## config.mk

```make
export PLATFORM = ihp-sg13g2
export DESIGN_NAME = tdm_slot_scheduler
export DESIGN_NICKNAME = d
export VERILOG_FILES = /design/src/rtl/tdm_pkg.sv /design/src/rtl/tdm_frame_sync.sv /design/src/rtl/tdm_slot_scheduler.sv
export SDC_FILE = /design/constraint.sdc
export NUM_CORES = 1
export LEC_CHECK = 0
export BUFFER_PORTS_ARGS = -buffer_cell sg13g2_buf_2
export CORE_MARGIN = 25
export CORE_UTILIZATION = 50
export CTS_CLUSTER_SIZE = 8
export DETAILED_ROUTE_END_ITERATION = 10
export GPL_ROUTABILITY_DRIVEN = 0
export PLACE_DENSITY_LB_ADDON = 0.12
export SETUP_SLACK_MARGIN = 0.1
export SLEW_MARGIN = 20
export SYNTH_ARGS = -nofsm -noshare
export SYNTH_HDL_FRONTEND = slang
export SYNTH_HIERARCHICAL = 1
export SYNTH_SLANG_ARGS = --single-unit
```

## constraint.sdc

```tcl
create_clock -name c4 -period 1.84 [get_ports c4]
set_clock_uncertainty 0.1 [all_clocks]
set_input_delay 0.092 -clock c4 [delete_from_list [all_inputs] [get_ports c4]]
set_output_delay 0.092 -clock c4 [all_outputs]
set_load 0.03 [all_outputs]
```

## src/rtl/tdm_pkg.sv

```systemverilog
// Shared constants and types for the ST-bus timeslot scheduler.
package tdm_pkg;
  localparam int FRAME_LEN     = 512;
  localparam int SLOTS         = 32;
  localparam int BITS_PER_SLOT = 8;

  localparam int CNT_W  = $clog2(FRAME_LEN);
  localparam int SLOT_W = $clog2(SLOTS);
  localparam int BIT_W  = $clog2(BITS_PER_SLOT);

  typedef enum logic [1:0] {HUNT, CONFIRM, LOCKED} sync_state_e;

  // Per-slot enable bits, cfg_data order {rx_n, tx_n, rx_t, tx_t}
  localparam int TX_T = 0;
  localparam int RX_T = 1;
  localparam int TX_N = 2;
  localparam int RX_N = 3;

  typedef logic [3:0] slot_en_t;
endpackage

```

## src/rtl/tdm_frame_sync.sv

```systemverilog
// F0 frame alignment: position counter, hunt/confirm/flywheel FSM, miss tracking.
module tdm_frame_sync
  import tdm_pkg::*;
#(
  parameter int CONFIRM_FRAMES = 2,
  parameter int MISS_LIMIT     = 3
) (
  input  logic             c4,
  input  logic             rst,
  input  logic             f0,
  output logic [CNT_W-1:0] cnt,
  output logic             locked,
  output logic             swap,
  output logic             sync_err
);
  localparam int CW = $clog2(CONFIRM_FRAMES + 1);
  localparam int MW = $clog2(MISS_LIMIT + 1);
  localparam logic [CNT_W-1:0] LAST = CNT_W'(FRAME_LEN - 1);

  sync_state_e   state;
  logic [CW-1:0] confirm_cnt;
  logic [MW-1:0] miss_cnt;
  logic          early_seen;
  logic          at_end, pulse, miss_evt;

  assign at_end = (cnt == LAST);
  assign pulse  = !f0;
  assign locked = (state == LOCKED);
  assign swap   = locked && at_end;
  // A frame costs at most one early strike plus one missing-F0 strike.
  assign miss_evt = locked && (at_end ? !pulse : (pulse && !early_seen));

  always_ff @(posedge c4) begin
    if (rst) begin
      state       <= HUNT;
      cnt         <= '0;
      confirm_cnt <= '0;
      miss_cnt    <= '0;
      early_seen  <= 1'b0;
      sync_err    <= 1'b0;
    end else begin
      sync_err <= 1'b0;
      cnt      <= at_end ? '0 : cnt + 1'b1;
      case (state)
        HUNT: begin
          if (pulse) begin
            cnt         <= '0;
            confirm_cnt <= '0;
            state       <= CONFIRM;
          end
        end
        CONFIRM: begin
          if (at_end) begin
            if (pulse) begin
              confirm_cnt <= confirm_cnt + 1'b1;
              if (confirm_cnt == CW'(CONFIRM_FRAMES - 1)) begin
                state      <= LOCKED;
                miss_cnt   <= '0;
                early_seen <= 1'b0;
              end
            end else begin
              state <= HUNT;
            end
          end else if (pulse) begin
            cnt         <= '0;
            confirm_cnt <= '0;
          end
        end
        LOCKED: begin
          // Flywheel: cnt is never realigned here.
          if (at_end)     early_seen <= 1'b0;
          else if (pulse) early_seen <= 1'b1;
          if (miss_evt) begin
            sync_err <= 1'b1;
            if (miss_cnt == MW'(MISS_LIMIT - 1)) begin
              state    <= HUNT;
              miss_cnt <= '0;
            end else begin
              miss_cnt <= miss_cnt + 1'b1;
            end
          end else if (at_end) begin
            miss_cnt <= '0;
          end
        end
        default: state <= HUNT;
      endcase
    end
  end
endmodule

```

## src/rtl/tdm_slot_scheduler.sv

```systemverilog
// Timeslot scheduler top: double-buffered slot map and registered per-bit clock enables.
module tdm_slot_scheduler
  import tdm_pkg::*;
#(
  parameter int CONFIRM_FRAMES = 2,
  parameter int MISS_LIMIT     = 3
) (
  input  logic              c4,
  input  logic              rst,
  input  logic              f0,
  input  logic              cfg_we,
  input  logic [SLOT_W-1:0] cfg_addr,
  input  logic [3:0]        cfg_data,
  output logic              clk_en_tx_t,
  output logic              clk_en_rx_t,
  output logic              clk_en_tx_n,
  output logic              clk_en_rx_n,
  output logic [SLOT_W-1:0] slot_num,
  output logic [BIT_W-1:0]  bit_num,
  output logic              frame_start,
  output logic              locked,
  output logic              sync_err
);
  logic [CNT_W-1:0]  cnt;
  logic              swap;
  slot_en_t          shadow [SLOTS];
  slot_en_t          active [SLOTS];
  logic [SLOT_W-1:0] slot;
  logic [BIT_W-1:0]  bitpos;
  logic              bit_tick;
  slot_en_t          cur;

  tdm_frame_sync #(
    .CONFIRM_FRAMES(CONFIRM_FRAMES),
    .MISS_LIMIT    (MISS_LIMIT)
  ) u_sync (
    .c4      (c4),
    .rst     (rst),
    .f0      (f0),
    .cnt     (cnt),
    .locked  (locked),
    .swap    (swap),
    .sync_err(sync_err)
  );

  assign slot     = cnt[CNT_W-1 -: SLOT_W];
  assign bitpos   = cnt[1 +: BIT_W];
  assign bit_tick = locked && !cnt[0];
  assign cur      = active[slot];

  always_ff @(posedge c4) begin
    if (rst) begin
      for (int i = 0; i < SLOTS; i++) begin
        shadow[i] <= '0;
        active[i] <= '0;
      end
      clk_en_tx_t <= 1'b0;
      clk_en_rx_t <= 1'b0;
      clk_en_tx_n <= 1'b0;
      clk_en_rx_n <= 1'b0;
      slot_num    <= '0;
      bit_num     <= '0;
      frame_start <= 1'b0;
    end else begin
      if (cfg_we) shadow[cfg_addr] <= cfg_data;
      // Shadow copies over at the last cycle of a locked frame, so a write in
      // that same cycle only reaches the following frame.
      if (swap || !locked) begin
        for (int i = 0; i < SLOTS; i++) active[i] <= shadow[i];
      end
      clk_en_tx_t <= bit_tick && cur[TX_T];
      clk_en_rx_t <= bit_tick && cur[RX_T];
      clk_en_tx_n <= bit_tick && cur[TX_N];
      clk_en_rx_n <= bit_tick && cur[RX_N];
      frame_start <= bit_tick && (cnt == '0);
      if (!locked) begin
        slot_num <= '0;
        bit_num  <= '0;
      end else if (bit_tick) begin
        slot_num <= slot;
        bit_num  <= bitpos;
      end
    end
  end
endmodule

```

==> results.json <==
{
  "status": "finished clean",
  "metal2_length_um": 22300,
  "ys_ff_latch": 286,
  "drt_pass1_iterations": 4,
  "slowest_stage": "buf_1",
  "post-route-min-period_ns": 1.61,
  "power.static_leakage_nw": 1310,
  "yosys_warnings": 4,
  "slew_headroom": 0.844,
  "die_h_um": 268,
  "ys.flop_type": "dfrbpq_1",
  "cts_root_buffer": "buf_8",
  "cts_tree": "done",
  "post-cts-setup-buffers": 0,
  "die_w_um": 268,
  "drive_above_1_share": 0.0907,
  "place.port_buffers": 27,
  "finalPower_mw": 14.1,
  "yosysTopAreaCell": "dfrbpq_1",
  "clk_latency_ns": 0.30,
  "grt_pass1_wl_um": 64700,
  "synth_cell_types": 36,
  "drv_fanout": 0,
  "clk_pin_slew_worst_paths_ns": 0.03,
  "rsz0062_at_grt": "false",
  "finalHoldViolations": 0,
  "cts_sinks": 286,
  "required_ns": 1.88,
  "htreeDepth": 3,
  "grt_max_degree": 9,
  "ant_nets": 0,
  "worstSetupPathType": "reg -> reg",
  "synth_common_cells": "dfrbpq_1, mux2_1, inv_1, nor2b_1, a22oi_1",
  "synth_most_common_cell": "dfrbpq_1",
  "critical_path.cell_chain": "buf_1, buf_1, mux4_1, a22oi_1, a221oi_1",
  "track_usage": 0.0761,
  "wl_metal4_um": 457,
  "coreArea_sq_um": 47000,
  "wl_metal3_um": 19100,
  "intPower_mw": 12.1,
  "fp.dieArea_sq_um": 72100,
  "setup_viol": 0,
  "drc": 0,
  "p_comb_frac": 0.021,
  "grt_pass1_vias": 9346,
  "syn_area_sq_um": 23900,
  "finalMaxSlewViolations": 0,
  "pwr-share-seq": 0.601,
  "syn2layout_area_growth_pct": 19.6,
  "wl_per_cell_um": 26.7,
  "cpMostUsedCell": "buf_1",
  "vdd_ir_drop_max_v": 0.0102,
  "worst_pin_slew_ns": 0.392,
  "overflow": 0,
  "dp_hpwl_um": 31300,
  "crit_path_start_kind": "flop",
  "hold_slack_ns": 0.0535,
  "ys_seq_area_frac": 0.587,
  "avgSynthCellArea_sq_um": 20.7,
  "swShare": 0.146,
  "cts_buffers": 45,
  "yosys.area.top_type_share": 0.587,
  "power.density_nw_per_um2": 494,
  "clkPwrFrac": 0.378,
  "rows": 57,
  "synthCells": 1155,
  "tns_ns": 0,
  "drt_iter0_drc": 337,
  "num_vias": 8706,
  "vias_per_cell": 5.56,
  "end_kind": "flop",
  "antenna_found_initial": 0,
  "drt-total-wl_um": 41800,
  "worst-endpoint-arrival_ns": 1.65,
  "ios": 28,
  "fmax_mhz": 622,
  "hold_class": "in -> reg",
  "tap-cell-count": 0,
  "drv_cap": 0,
  "netlist_top_cells_area": "dfrbpq_1, mux2_1, a22oi_1, nor2b_1, mux4_1",
  "clockBufferDepth": 3,
  "max_stage_delay_ns": 0.28,
  "antenna_cells": 0,
  "switchingPower_mw": 2.06,
  "final.period_utilization": 0.874,
  "crit_fanout": 8,
  "initial_utilization": 0.508,
  "final_nets": 1575
}
-- power by group through the flow --
stage	Combinational, mW	Clock (mW)	Sequential, mW
floorplan	0.198	0	8.54
global placement	0.288	0	8.55
detailed placement	0.289	0	8.55
CTS	0.298	5.37	8.48
global route	0.344	5.59	8.48
finish	0.303	5.33	8.48
-- critical path, delay by kind of cell, from the launching register on --
family	cells	cell delay, ns
compound gates	2	0.33
buf+inv	2	0.53
flops	1	0.23
mux	1	0.27
-- placed cells by master (no fill, tap or decap), drive strengths merged --
master,count
dfrbpq,286
tiehi,286
buf,210
mux2,148
nor2b,136
inv,136
a22oi,134
nor2,48
nand2b,28
nand2,27
mux4,21
nand3,16
a21oi,13
a221oi,11
nor4,8
a21o,7
o21ai,7
nand3b,6
nand4,6
dlygate4sd3,6
and4,5
xor2,5
nor3,5
and2,4
or2,3
xnor2,2
or4,1
-- what timing repair did --
action / 4_1_cts / 5_1_grt
hold buffers: 6 / 0
endpoints found under the hold margin: 21 / 0
setup endpoints to repair: 0 / 65
gates resized for setup: 0 / 8
-- per-layer routing --
layer,share of wire,track usage
Metal2,0.53,0.183
Metal3,0.46,0.127
Metal4,0.011,0
Metal5,0,0
-- stage by stage --
step	setup WS [ns]	cell area [sq um]	utilization	cells
global placement	0.168	26400	0.562	1509
floorplan	0.325	25900	-	1439
CTS	0.135	28500	0.608	1565
global route	0.113	28600	0.608	1565
finish	0.231	28600	0.608	1565
detailed placement	0.160	26400	0.562	1509
-- final cells by class --
type,count,area [sq um]
Multi-Input combinational cell,641,8280
Clock buffer,49,2030
Fill cell,2343,18400
Clock inverter,1,7.26
Sequential cell,286,14000
Tie cell,286,2080
Inverter,135,737
Timing Repair Buffer,167,1420
-- worst paths after layout --
| path | from | end | slack [ns] | depth (start not counted) |
|---|---|---|---|---|
| setup / recovery | u_sync/cnt[6] | clk_en_rx_n | 0.23 | 5 |
| hold / removal | cfg_addr[3] | shadow[0][2] | 0.05 | 3 |
| setup reg to reg | u_sync/cnt[6] | clk_en_rx_n | 0.23 | 5 |
| hold reg to reg | slot_num[0] | slot_num[0] | 0.19 | 2 |
-- sequential cells by signal, summed over array words and instances, names as in the netlist, 2 cells and up --
| register | cells |
|---|---|
| active | 128 |
| shadow | 128 |
| u_sync/cnt | 9 |
| slot_num | 5 |
| bit_num | 3 |
| u_sync/confirm_cnt | 2 |
| u_sync/miss_cnt | 2 |
| u_sync/state | 2 |
-- kinds of logic after synthesis --
logic type	synth area share
AO/OA/AOI/OAI	0.0794
other	0.000608
XOR/XNOR	0.00426
multiplexers	0.146
flip-flops	0.587
AND/OR/NAND/NOR	0.117
buffers and inverters	0.0655
Power figures use the tool's default switching activity.
